**src/rtl/serial_subtractor_pkg.sv**
```systemverilog
// serial_subtractor_pkg: shared FSM state encoding for the serial arithmetic blocks
package serial_subtractor_pkg;
  typedef enum logic [1:0] {ST_IDLE = 2'd0, ST_RUN = 2'd1, ST_DONE = 2'd2} state_t;
endpackage

```
**src/rtl/serial_subtractor_fs.sv**
```systemverilog
// full_subtractor: combinational A-B-Bin cell built from two half subtractors and an OR
module half_subtractor (
  input  logic a,
  input  logic b,
  output logic d,
  output logic bo
);
  assign d  = a ^ b;
  assign bo = ~a & b;
endmodule

module full_subtractor (
  input  logic A,
  input  logic B,
  input  logic Bin,
  output logic D,
  output logic Bout
);
  logic w_d1, w_b1, w_b2;
  half_subtractor u_hs0 (.a(A), .b(B), .d(w_d1), .bo(w_b1));
  half_subtractor u_hs1 (.a(w_d1), .b(Bin), .d(D), .bo(w_b2));
  assign Bout = w_b1 | w_b2;
endmodule

```
**src/rtl/serial_subtractor.sv**
```systemverilog
// serial_subtractor: bit-serial D = A - B - Bin, LSB first, one bit per clock; busy/done handshake
module serial_subtractor
  import serial_subtractor_pkg::*;
#(
  parameter int WIDTH = 8
) (
  input  logic             clk,
  input  logic             rst,
  input  logic             start,
  input  logic [WIDTH-1:0] A,
  input  logic [WIDTH-1:0] B,
  input  logic             Bin,
  output logic             busy,
  output logic             done,
  output logic [WIDTH-1:0] D,
  output logic             Bout
);
  localparam int CW = $clog2(WIDTH);
  state_t           r_state;
  logic [WIDTH-1:0] r_opa, r_opb, r_res;
  logic             r_br;
  logic [CW-1:0]    r_cnt;
  logic             w_d, w_br;
  full_subtractor u_fs (.A(r_opa[0]), .B(r_opb[0]), .Bin(r_br), .D(w_d), .Bout(w_br));
  always_ff @(posedge clk) begin
    if (rst) begin
      r_state <= ST_IDLE;
      r_opa   <= '0;
      r_opb   <= '0;
      r_res   <= '0;
      r_br    <= 1'b0;
      r_cnt   <= '0;
      busy    <= 1'b0;
      done    <= 1'b0;
      D       <= '0;
      Bout    <= 1'b0;
    end else begin
      case (r_state)
        ST_RUN: begin
          r_opa <= r_opa >> 1;
          r_opb <= r_opb >> 1;
          r_res <= {w_d, r_res[WIDTH-1:1]};
          r_br  <= w_br;
          r_cnt <= r_cnt + 1'b1;
          if (r_cnt == CW'(WIDTH - 1)) begin
            r_state <= ST_DONE;
            busy    <= 1'b0;
            done    <= 1'b1;
            D       <= {w_d, r_res[WIDTH-1:1]};
            Bout    <= w_br;
          end
        end
        default: begin
          done <= 1'b0;
          if (start) begin
            r_state <= ST_RUN;
            r_opa   <= A;
            r_opb   <= B;
            r_br    <= Bin;
            r_cnt   <= '0;
            busy    <= 1'b1;
          end else begin
            r_state <= ST_IDLE;
          end
        end
      endcase
    end
  end
endmodule

```
**config.mk**
```make
export PLATFORM = asap7
export DESIGN_NAME = serial_subtractor
export DESIGN_NICKNAME = d
export VERILOG_FILES = /design/src/rtl/serial_subtractor_pkg.sv /design/src/rtl/serial_subtractor_fs.sv /design/src/rtl/serial_subtractor.sv
export SDC_FILE = /design/constraint.sdc
export NUM_CORES = 1
export LEC_CHECK = 0
export BUFFER_PORTS_ARGS = -buffer_cell BUFx2_ASAP7_75t_R
export CORE_UTILIZATION = 40
export CORNER = WC
export CTS_CLUSTER_DIAMETER = 30
export CTS_CLUSTER_SIZE = 20
export DETAILED_ROUTE_END_ITERATION = 12
export GPL_ROUTABILITY_DRIVEN = 0
export GPL_TIMING_DRIVEN = 0
export PLACE_DENSITY = 0.72
export SKIP_LAST_GASP = 1
export SLEW_MARGIN = 20
export SYNTH_ARGS = -nofsm -noshare
export SYNTH_HDL_FRONTEND = slang
export SYNTH_SLANG_ARGS = --single-unit
export TNS_END_PERCENT = 10
```
**constraint.sdc**
```tcl
# times in ps, capacitances in fF
create_clock -name clk -period 530 [get_ports clk]
set_input_delay 26.5 -clock clk [delete_from_list [all_inputs] [get_ports clk]]
set_output_delay 26.5 -clock clk [all_outputs]
set_load 0.5 [all_outputs]
```
# [Yosys cells after proc, flatten, opt, wreduce, memory -nomap -nowiden]
# Cells that the tools add are included.
[totals] regBits=41 input_bits=20 out_inout_bits=11 word_cells=43
[op_classes] add_sub_neg=1 n_eq_ne=3 mux=14 bitwise_logic=8 n_reduce_logical=5
[ops] op="7-bit 2-to-1 mux" n=4
[ops] op="1-bit 2-to-1 mux" n=6
[ops] op="3-bit 2-to-1 mux" n=2
[ops] op="2-bit 2-to-1 mux" n=2
[ops] op="2-bit AND reduction" n=2
[ops] op="2-bit OR reduction" n=2
[ops] op="3-bit by 1-bit adder with 3-bit output (second input constant)" n=1
[ops] op="3-bit equality test (second input constant)" n=1
[ops] op="1-bit NOT" n=3
[ops] op="1-bit AND" n=2
[ops] op="2-bit by 1-bit equality test with 1-bit output (second input constant)" n=1
[ops] op="2-bit != test (second input constant)" n=1
[ops] op="2-bit nonzero test" n=1
[ops] op="1-bit bitwise XOR" n=2
[ops] op="1-bit OR" n=1

# [Longest topological paths before layout]
# Gate-level depths: netlist of run 1.
[depth] ltp_word=5 mapped_depth=6 depth_no_buf=4

# [Modules after synthesis]
# From an unflattened synthesis of run 1, not the netlist that was laid out.
[unflattened] cells_unflattened=189 area_unflattened_um2=26.404
[by_module_without_submodules] mod="serial_subtractor" n_inst=1 cells_each=182 area_per_inst_um2=25.617 seq_area_each_um2=11.664
[by_module_without_submodules] mod="half_subtractor" n_inst=2 cells_each=3 area_per_inst_um2=0.306 seq_area_each_um2=0.000
[by_module_without_submodules] mod="full_subtractor" n_inst=1 cells_each=1 area_per_inst_um2=0.175 seq_area_each_um2=0.000

# [Worst setup path after synthesis of run 1]
# Ideal clock, no wire load.
[synth_timing] path_type="register to register" start="register r_opb[0]" end="register D[7]" setup_time_ps=7.9 arrival_ps=327.0 required_time_ps=522.1 setup_slack_ps=195.1 stages_incl_launch_ff=6 n_path_buf=1 period_less_slack_ps=334.9 path_cell_list="DFFHQNx1 INVx1 FAx1 OR4x1 OA211x2 BUFx6f"
[synth_via] elab_chain_len=2
[synth_lines] item="from (decl)" line="serial_subtractor.sv:20" text="logic [WIDTH-1:0] r_opa, r_opb, r_res;"
[synth_lines] item="from (signal assigned)" line="serial_subtractor.sv:41" text="r_opb <= r_opb >> 1;"
[synth_lines] item="1-bit bitwise XOR (2 in a row)" line="serial_subtractor_fs.sv:8" text="assign d = a ^ b;"
[synth_lines] item="net u_fs.D" line="serial_subtractor_fs.sv:16" text="output logic D,"
[synth_lines] item="to (signal assigned)" line="serial_subtractor.sv:49" text="D <= {w_d, r_res[WIDTH-1:1]};"
[synth_lines] item="to (decl)" line="serial_subtractor.sv:15" text="output logic [WIDTH-1:0] D,"
# The timed path passes the listed nets, and every way through them passes these cells.
# A chain may end at the register's enable or synchronous reset.

# [Worst setup path in the final report of run 1]
[layout_timing] start="register r_state[0]" end="register r_opa[5]"
[layout_via] elab_chain_len=2 elab_cells_between_ends=3 classes_between="eq/ne (1); mux (1); reduce/logical (1)"
[layout_lines] item="from (decl)" line="serial_subtractor.sv:19" text="state_t r_state;"
[layout_lines] item="from (signal assigned)" line="serial_subtractor.sv:27" text="r_state <= ST_IDLE;"
[layout_lines] item="from (signal assigned)" line="serial_subtractor.sv:46" text="r_state <= ST_DONE;"
[layout_lines] item="from (signal assigned)" line="serial_subtractor.sv:56" text="r_state <= ST_RUN;"
[layout_lines] item="2-bit by 1-bit equality test with 1-bit output (*)" line="serial_subtractor.sv:38" text="case (r_state)"
[layout_lines] item="7-bit 2-to-1 mux or 2-bit nonzero test (tied branches)"
[layout_lines] item="to (signal assigned)" line="serial_subtractor.sv:40" text="r_opa <= r_opa >> 1;"
[layout_lines] item="to (decl)" line="serial_subtractor.sv:20"
# Mark *: on every way between the ends. The rest lies on a longest branch, timed or not.

==> flow_summary_export.csv, run 1 <==
group,metric,value,unit
outcome,status,"completed",
min_path,min_path_type,"in2reg",
critical_path,critPathCaptureType,"flop",
layout,n_antenna_cell,0,
grt,grt_pass1_vias,1902,
timing,rsz0062_at_grt,"false",
critical_path,cp.arrival,435,ps
logic_synthesis,syn_area_per_cell,0.1371,um^2
pwr,p_leak,417.9,nW
min_path,worstHoldPathCells,4,
logic_synthesis,synth_common_cells,"DFFHQNx1 (40), INVx1 (34), OA211x2 (21)",
critical_path,slowest_delay,128,ps
grt,grt_pass1_wl,830,um
timing,fmax,2.681,GHz
pwr,max-vdd-ir-drop,1305,uV
drt,drc,0,
timing,final-setup-viol-count,0,
drt,wirelength,487,um
timing,final.setup.tns,0,ps
logic_synthesis,synthArstFlopShare,0,%
clock_tree,clk_latency,82,ps
placed_design,port_buffers,28,
critical_path,cp.depth,6,
drt,drt_pass1_iterations,4,
floorplanning,ioPinCount,31,
clock_tree,numCtsBuffers,5,
critical_path,cp_slowest_cell,"DFFHQNx1",
logic_synthesis,yosysWarnings,1,
drt,antenna_left,0,
floorplanning,die_x,10.46,um
critical_path,required,593,ps
pwr,p_total,0.1552,mW
clock_tree,cts_buffer_depth,2,
logic_synthesis,synth_area_leader_cell,"DFFHQNx1",
layout,nets,267,
layout,areaGrowthSynthToFinish,17.71,%
drt,drtIter0Drc,52,
drt,vias_per_cell,6.272,
floorplanning,dieArea,109.5,um^2
grt,grt_usage,5.856,%
clock_tree,post_cts_resized,0,
drt,vias,1938,
timing,period_share,70.37,%
logic_synthesis,syn_inst,209,
layout,multi_input_comb_area,11.74,um^2
timing,setup_ws,157.0,ps
floorplanning,rows,31,
floorplanning,coreArea,70.51,um^2
grt,overflow,0,
critical_path,path_delay_family,"buffers and inverters",
timing,finalClockSkew,8.737,ps
layout,drive_gt1_share,42.91,%
drt,wl_m4,34,um
clock_tree,root_buffer,"BUFx2",
logic_synthesis,synth_cell_type_count,30,
layout,num-fill-cells,384,
logic_synthesis,ys_seq_elements,40,
logic_synthesis,ys.flop_type,"DFFHQNx1",
critical_path,critical_path_class,"reg2reg",
pwr,powerDensity,4601,nW/um^2
timing,relSlewSlack,67.80,%
clock_tree,cts_tree,"done",
timing,fin_crit,373.0,ps
layout,register_area,11.66,um^2
clock_tree,htreeDepth,2,
drt,routed.top_layer,"M5",
critical_path,crit_top_cell,"BUFx3",
logic_synthesis,ys_top_cells_by_area,"DFFHQNx1 (41%), OA211x2 (8.5%), AO221x1 (7.6%)",
drt,wl_m3,231,um
critical_path,cp_cell_sequence,"INVx2, BUFx6f, NAND2x2, BUFx3, OA211x2, BUFx3",
floorplanning,die_height,10.46,um
clock_tree,clk_pin_slew,62,ps
logic_synthesis,synth_fp_nets,230,
critical_path,path_max_fanout,10,
placed_design,dp_slack,171.6,ps
grt,grt_max_degree,14,
logic_synthesis,synth_top_area_share,40.71,%
critical_path,critPathBufInv,4,
clock_tree,clock_sinks,40,
critical_path,r2r_slack,157,ps
timing,hold_viol,0,
timing,worst_pin_slew,103.0,ps
timing,drv_slew,0,
logic_synthesis,syn_area,28.65,um^2
logic_synthesis,synth_most_common_cell,"DFFHQNx1",
critical_path,reg2reg_depth,6,
job,cap_violations,0,
placed_design,hpwl,353.1,um
critical_path,worstSetupStartpointType,"flop",
drt,drt-m2-wl,197,um
logic_synthesis,yosysSeqAreaShare,40.71,%
drt,wl_per_cell,1.576,um
floorplanning,start_util,40.63,%
routing by layer:
metal,global-route usage [%],vias up
M7,0,-
M6,0,0
M5,2.600,0
M4,1.616,26
M3,11.15,102
M2,13.24,1034
M1,-,776
tightest hold or removal path: stages:
cell      delay, ps
BUFx2            19
BUFx3            26
BUFx2            37
AOI211x1         18
cell usage in the layout, fill, tap and decap left out, types with 2 or more instances in the layout:
master / instances
BUFx4f: 2
AND2x2: 2
AO21x1: 4
AO221x1: 15
INVx1: 34
AND4x2: 2
NOR2x1: 15
OA21x2: 2
OR4x1: 2
AND3x1: 9
BUFx6f: 6
AOI21x1: 2
OA211x2: 21
DFFHQNx1: 40
INVx2: 2
AOI211x1: 6
OAI22x1: 8
OAI21x1: 2
BUFx3: 17
BUFx2: 43
registers in the layout, summed over array words and instances (netlist names):
signal and flops:
D 8, r_opa 8, r_opb 8, r_res 7
r_cnt 3, r_state 2, Bout 1, busy 1
done 1, r_br 1
where the power goes:
group	internal (mW)	switching [mW]
clock	0.0292	0.0239
sequential	0.0745	0.00329
combinational	0.0140	0.00980
total	0.118	0.0370
cell type report:
class	instances	area share, %
tap	62	5.361
timing repair buffer	30	6.485
inverter	37	5.015
buffer	35	10.55
multi-input combinational	97	34.80
clock buffer	7	2.983
clock inverter	1	0.2162
sequential	40	34.59
final timing paths:
| path | startpoint | end |
|---|---|---|
| hold / removal | rst | r_res[3] |
| setup reg to reg | r_state[0] | r_opa[5] |
| setup / recovery | r_state[0] | r_opa[5] |
| hold reg to reg | D[2] | D[2] |
cells by family (layout without fill, tap and decap cells):
kind of cell | count (synthesis) | after routing | share of synthesized area (%)
compound gates | 62 | 62 | 29.06
fa+ha+maj | 1 | 1 | 0.7125
flops | 40 | 40 | 40.71
buf+inv | 72 | 110 | 18.32
simple gates | 34 | 34 | 11.20
per-stage QoR:
step | cells | util (%) | hold slack [ps] | area, um^2
floorplan | 209 | - | 56.83 | 28.65
global placement | 299 | 46.09 | 60.67 | 32.50
detailed placement | 299 | 46.09 | 61.54 | 32.50
CTS | 309 | 47.83 | 12.13 | 33.72
global route | 309 | 47.83 | 10.78 | 33.72
finish | 309 | 47.83 | 14.22 | 33.72
repair_timing:
item	4_1_cts	5_1_grt
setup buffers	0	0
hold endpoints to repair	6	0
setup endpoints to repair	0	0
hold buffers	2	0
(Power assumes the default switching activity.)
==> inputs of run 2 (changes only) <==
Settings changed: ABC_AREA set to 1, PLACE_DENSITY 0.72 to 0.71.
Clock period 530 ps to 349 ps, I/O delays scaled along.
==> run 2 against run 1 <==
  * Clock power is essentially flat
  * Setup slack lost 140 ps
  * Total power grew 34%
==> flow_summary_export.csv, run 2 <==
group,metric,value,unit
outcome,status,"completed",
min_path,min_to,"busy",
logic_synthesis,synth_top_area_share,36.00,%
layout,nets,319,
placed_design,hpwl,381.7,um
min_path,min_path_type,"in2reg",
drt,wl_m3,247,um
layout,drive_gt1_share,33.78,%
placed_design,dp_slack,15.39,ps
logic_synthesis,syn_inst,242,
critical_path,cp_cell_sequence,"BUFx12f, INVx6, OAI21x1, BUFx3, OR2x2, AOI21x1",
drt,drt-m2-wl,228,um
critical_path,worstSetupStartpointType,"flop",
clock_tree,cts_buffer_depth,2,
drt,drt_pass1_iterations,2,
logic_synthesis,synth_cell_type_count,23,
critical_path,reg2reg_depth,6,
logic_synthesis,ys_top_cells_by_area,"DFFHQNx1 (36%), AOI21x1 (15%), OAI21x1 (9.0%)",
critical_path,r2r_start,"r_state[1]",
logic_synthesis,yosysSeqAreaShare,36.00,%
drt,wirelength,523,um
timing,final.setup.tns,0,ps
grt,grt_pass1_wl,915,um
timing,period_share,95.18,%
job,cap_violations,0,
grt,grt_pass1_vias,2088,
drt,drtIter0Drc,48,
logic_synthesis,syn_area_per_cell,0.1339,um^2
grt,grt_max_degree,12,
clock_tree,clk_latency,81,ps
critical_path,critPathBufInv,3,
timing,relSlewSlack,59.34,%
logic_synthesis,ys_seq_elements,40,
pwr,power_frac_seq,55.2,%
floorplanning,dieArea,121.0,um^2
drt,vias,2100,
critical_path,required,405,ps
pwr,p_sw,0.05931,mW
layout,mostFrequentLayoutCell,"BUFx2",
grt,grt_usage,5.737,%
logic_synthesis,ys.flop_type,"DFFHQNx1",
logic_synthesis,synth_common_cells,"AOI21x1 (42), INVx1 (42), DFFHQNx1 (40)",
floorplanning,ioPinCount,31,
floorplanning,die_x,11.00,um
critical_path,path_max_fanout,10,
drt,antenna_left,0,
timing,worst_pin_slew,130.1,ps
clock_tree,clock_sinks,40,
clock_tree,cts_tree,"done",
drt,wl_m4,24,um
critical_path,critical_path_class,"reg2reg",
timing,hold_viol,0,
pwr,clkPwrFrac,25.8,%
logic_synthesis,yosysWarnings,1,
floorplanning,rows,33,
critical_path,slowest_delay,101,ps
placed_design,port_buffers,29,
clock_tree,root_buffer,"BUFx2",
timing,fin_crit,332.2,ps
pwr,p_leak,436.5,nW
layout,layout_common_cells,"BUFx2 (65), INVx1 (42), AOI21x1 (42)",
logic_synthesis,synth_area_leader_cell,"DFFHQNx1",
logic_synthesis,synthArstFlopShare,0,%
logic_synthesis,syn_area,32.40,um^2
timing,final-setup-viol-count,0,
timing,rsz0062_at_grt,"false",
layout,largestRegisters,"D x8, r_opa x8, r_opb x8",
critical_path,cp_slowest_cell,"DFFHQNx1",
timing,finalClockSkew,8.743,ps
clock_tree,post_cts_resized,0,
min_path,worstHoldStart,"start",
layout,areaGrowthSynthToFinish,18.90,%
critical_path,r2r_slack,17,ps
clock_tree,htreeDepth,2,
critical_path,critPathCaptureType,"flop",
clock_tree,numCtsBuffers,5,
timing,setup_ws,16.81,ps
timing,fmax,3.010,GHz
drt,drc,0,
critical_path,reg2reg_to,"r_opb[2]",
layout,n_antenna_cell,0,
grt,overflow,0,
floorplanning,coreArea,79.87,um^2
pwr,powerDensity,5384,nW/um^2
critical_path,path_delay_family,"buffers and inverters",
floorplanning,die_height,11.00,um
min_path,worstHoldPathCells,4,
clock_tree,clk_pin_slew,54,ps
pwr,max-vdd-ir-drop,1605,uV
pwr,power_frac_comb,19.0,%
timing,drv_slew,0,
pwr,p_sw_share,28.60,%
pwr,p_total,0.2074,mW
drt,vias_per_cell,5.753,
critical_path,cp.arrival,388,ps
floorplanning,start_util,40.56,%
pwr,p_int,0.1476,mW
logic_synthesis,synth_fp_nets,263,
drt,wl_per_cell,1.433,um
run 2: worst max-delay path by stage:
stage | cells after the start | from | slack [ps] | endpoint
2_1_floorplan | 5 | r_cnt[0] | 44 | Bout
3_3_place_gp | 5 | r_cnt[0] | 18 | D[4]
3_5_place_dp | 5 | r_cnt[0] | 15 | D[4]
4_1_cts | 5 | r_cnt[0] | 6 | D[0]
5_1_grt | 5 | r_cnt[0] | 5 | D[3]
6_report | 6 | r_state[1] | 17 | r_opb[2]
run 2: logic make-up after synthesis:
kind of cell	Yosys count	share of synthesized area (%)
flip-flops	40	36.00
buffers and inverters	62	12.02
AND/OR/NAND/NOR	57	21.56
AO/OA/AOI/OAI	82	29.79
adder cells (fa/ha/maj)	1	0.6301
run 2: what timing repair did:
action                                  4_1_cts  5_1_grt
setup buffers                                 0        2
hold buffers                                 18        0
endpoints found under the hold margin        22        0
endpoints found under the setup margin        0        8
run 2: tightest hold or removal path, stage by stage:
cell	delay, ps
BUFx2	30
INVx1	20
OA21x2	34
NOR2x1	14
run 2: area by class of cell:
| type | count | area (um^2) |
|---|---|---|
| clock buffer | 8 | 0.6269 |
| multi-input combinational | 140 | 16.84 |
| buffer | 18 | 1.852 |
| tap | 66 | 1.925 |
| inverter | 44 | 2.041 |
| timing repair buffer | 49 | 3.572 |
| sequential | 40 | 11.66 |
| fill | 417 | 41.35 |
run 2: power groups by stage:
| stage | clock [mW] | combinational, mW | sequential, mW |
|---|---|---|---|
| detailed placement | 0 | 0.0365 | 0.119 |
| CTS | 0.0542 | 0.0393 | 0.115 |
| global route | 0.0566 | 0.0420 | 0.115 |
| global placement | 0 | 0.0363 | 0.119 |
| floorplan | 0 | 0.0303 | 0.119 |
| finish | 0.0535 | 0.0394 | 0.114 |
run 2: stage by stage:
step                      utilization [%]  instances  hold slack (ps)  instance area (um^2)
final                               48.23        365            9.114                 38.52
after global routing                48.23        365            8.409                 38.52
after CTS                           48.05        363            6.770                 38.37
after detailed placement            45.62        337            56.14                 36.44
after global placement              45.62        337            55.73                 36.44
after floorplan                         -        242            47.74                 32.40
run 2: routing by layer:
layer	vias to the layer above	track usage, %	share of wire (%)
M7	-	0	0
M6	0	0	0
M5	0	2.266	4.2
M4	26	1.586	4.6
M3	55	11.12	47
M2	1130	13.00	44
M1	889	-	-
==> inputs of run 3 (changes only) <==
Settings changed: PLACE_DENSITY 0.71 to 0.59.
Clock period 349 ps to 394 ps, I/O delays scaled along.
==> run 3 against run 2 <==
  * Flip-flop and latch count unchanged
  * Core utilization decreased by 0.16 points
  * Register-to-register slack improved by 38 ps
  * Final cell count decreased by 0.82%
  * Via count decreased by 1.0%
  * Critical path type unchanged
  * Critical endpoint is now D[0]
  * Highest routed layer unchanged
==> flow_summary_export.csv, run 3 (synthesis gave the netlist of run 2 again) <==
group,metric,value,unit
floorplanning,dieArea,121.0,um^2
grt,overflow,0,
clock_tree,post_cts_resized,0,
critical_path,r2r_start,"r_cnt[0]",
clock_tree,cts_buffer_depth,2,
critical_path,critical_path_class,"reg2reg",
critical_path,reg2reg_to,"D[0]",
clock_tree,root_buffer,"BUFx2",
timing,hold_viol,0,
critical_path,worstSetupEndpoint,"D[0]",
clock_tree,clk_pin_slew,54,ps
layout,n_antenna_cell,0,
timing,finalClockSkew,6.970,ps
floorplanning,die_height,11.00,um
critical_path,path_max_fanout,10,
clock_tree,cts_tree,"done",
drt,drt_pass1_iterations,2,
critical_path,slowest_delay,118,ps
timing,period_share,86.06,%
floorplanning,coreArea,79.87,um^2
pwr,max-vdd-ir-drop,1468,uV
critical_path,cp.arrival,395,ps
placed_design,hpwl,392.6,um
floorplanning,die_x,11.00,um
critical_path,required,450,ps
drt,routed.top_layer,"M5",
timing,fin_crit,339.1,ps
timing,fmax,2.949,GHz
grt,grt_max_degree,12,
critical_path,cp_slowest_cell,"DFFHQNx1",
timing,relSlewSlack,60.00,%
critical_path,r2r_slack,55,ps
critical_path,worstSetupStartpointType,"flop",
grt,grt_pass1_wl,911,um
critical_path,cp_cell_sequence,"NOR2x1, NAND2x1, BUFx2, OAI21x1, AOI21x1",
drt,drt-m2-wl,249,um
pwr,p_leak,435.7,nW
timing,worst_pin_slew,128.0,ps
timing,final.setup.tns,0,ps
placed_design,port_buffers,29,
clock_tree,htreeDepth,2,
layout,layout_common_cells,"BUFx2 (62), INVx1 (42), AOI21x1 (42)",
drt,wl_per_cell,1.497,um
drt,vias,2078,
critical_path,path_delay_family,"flip-flops",
layout,drive_gt1_share,33.11,%
layout,largestRegisters,"D x8, r_opa x8, r_opb x8",
clock_tree,clock_sinks,40,
clock_tree,postCtsSetupBuffers,0,
layout,mostFrequentLayoutCell,"BUFx2",
floorplanning,start_util,40.56,%
timing,final-setup-viol-count,0,
floorplanning,ioPinCount,31,
floorplanning,rows,33,
critical_path,cp.depth,5,
job,cap_violations,0,
timing,drv_slew,0,
drt,wl_m3,248,um
timing,whs,9.953,ps
layout,nets,317,
drt,vias_per_cell,5.740,
clock_tree,numCtsBuffers,5,
critical_path,crit_start,"r_cnt[0]",
drt,antenna_left,0,
timing,rsz0062_at_grt,"false",
pwr,powerDensity,4835,nW/um^2
drt,wirelength,542,um
clock_tree,clk_latency,78,ps
critical_path,reg2reg_depth,5,
critical_path,critPathCaptureType,"flop",
layout,areaGrowthSynthToFinish,18.50,%
grt,grt_usage,5.865,%
outcome,status,"completed",
drt,wl_m4,23,um
drt,drtIter0Drc,14,
critical_path,critPathBufInv,1,
grt,grt_pass1_vias,2045,
drt,drc,0,
min_path,min_path_type,"in2reg",
## run 3: cell count changes in the layout (fill, tap and decap cells not counted), sizes merged
cell and change:
BUF -3
## run 3: worst register-to-register path, stage by stage (launching register included)
cell,delay [ps]
DFFHQNx1,118
NOR2x1,49
NAND2x1,34
BUFx2,66
OAI21x1,32
AOI21x1,20
## run 3: area by class of cell
type	instances	area, um^2
Fill cell	442	41.48
Clock buffer	7	0.6415
Tap cell	66	1.925
Timing Repair Buffer	47	3.426
Buffer	18	1.852
Inverter	44	2.041
Sequential cell	40	11.66
Multi-Input combinational cell	140	16.84
## run 3: how the worst min path moves through the flow
stage | end | cells past startpoint | slack (ps) | from
2_1_floorplan | r_opa[6] | 2 | 50 | rst
4_1_cts | busy | 4 | 9 | start
3_5_place_dp | D[6] | 2 | 59 | rst
6_report | busy | 4 | 10 | start
3_3_place_gp | D[6] | 2 | 59 | rst
5_1_grt | busy | 4 | 8 | start
## run 3: per-layer routing
layer  track usage [%]  vias up
M4               1.652       25
M2               14.46     1111
M1                   -      884
M5               2.163        0
M3               10.51       58
M6                   0        0
M7                   0        -
## run 3: timing repair
item,4_1_cts,5_1_grt
hold buffers,18,0
hold endpoints to repair,22,0
endpoints found under the setup margin,0,0
## run 3: where the power goes
group	internal (mW)	leakage, nW	switching (mW)
sequential	0.0984	105	0.00292
combinational	0.0145	321	0.0199
clock	0.0204	9.90	0.0291
## run 3: stage by stage
step                      power, mW  worst slack [ps]  cells  util, %  instance area, um^2
final                        0.1856             54.93    362    48.07                38.39
after global placement       0.1381             63.14    337    45.62                36.44
after global routing         0.1917             47.31    362    48.07                38.39
after CTS                    0.1873             53.17    362    48.07                38.39
after detailed placement     0.1382             62.95    337    45.62                36.44
after floorplan              0.1321             89.49    242        -                32.40
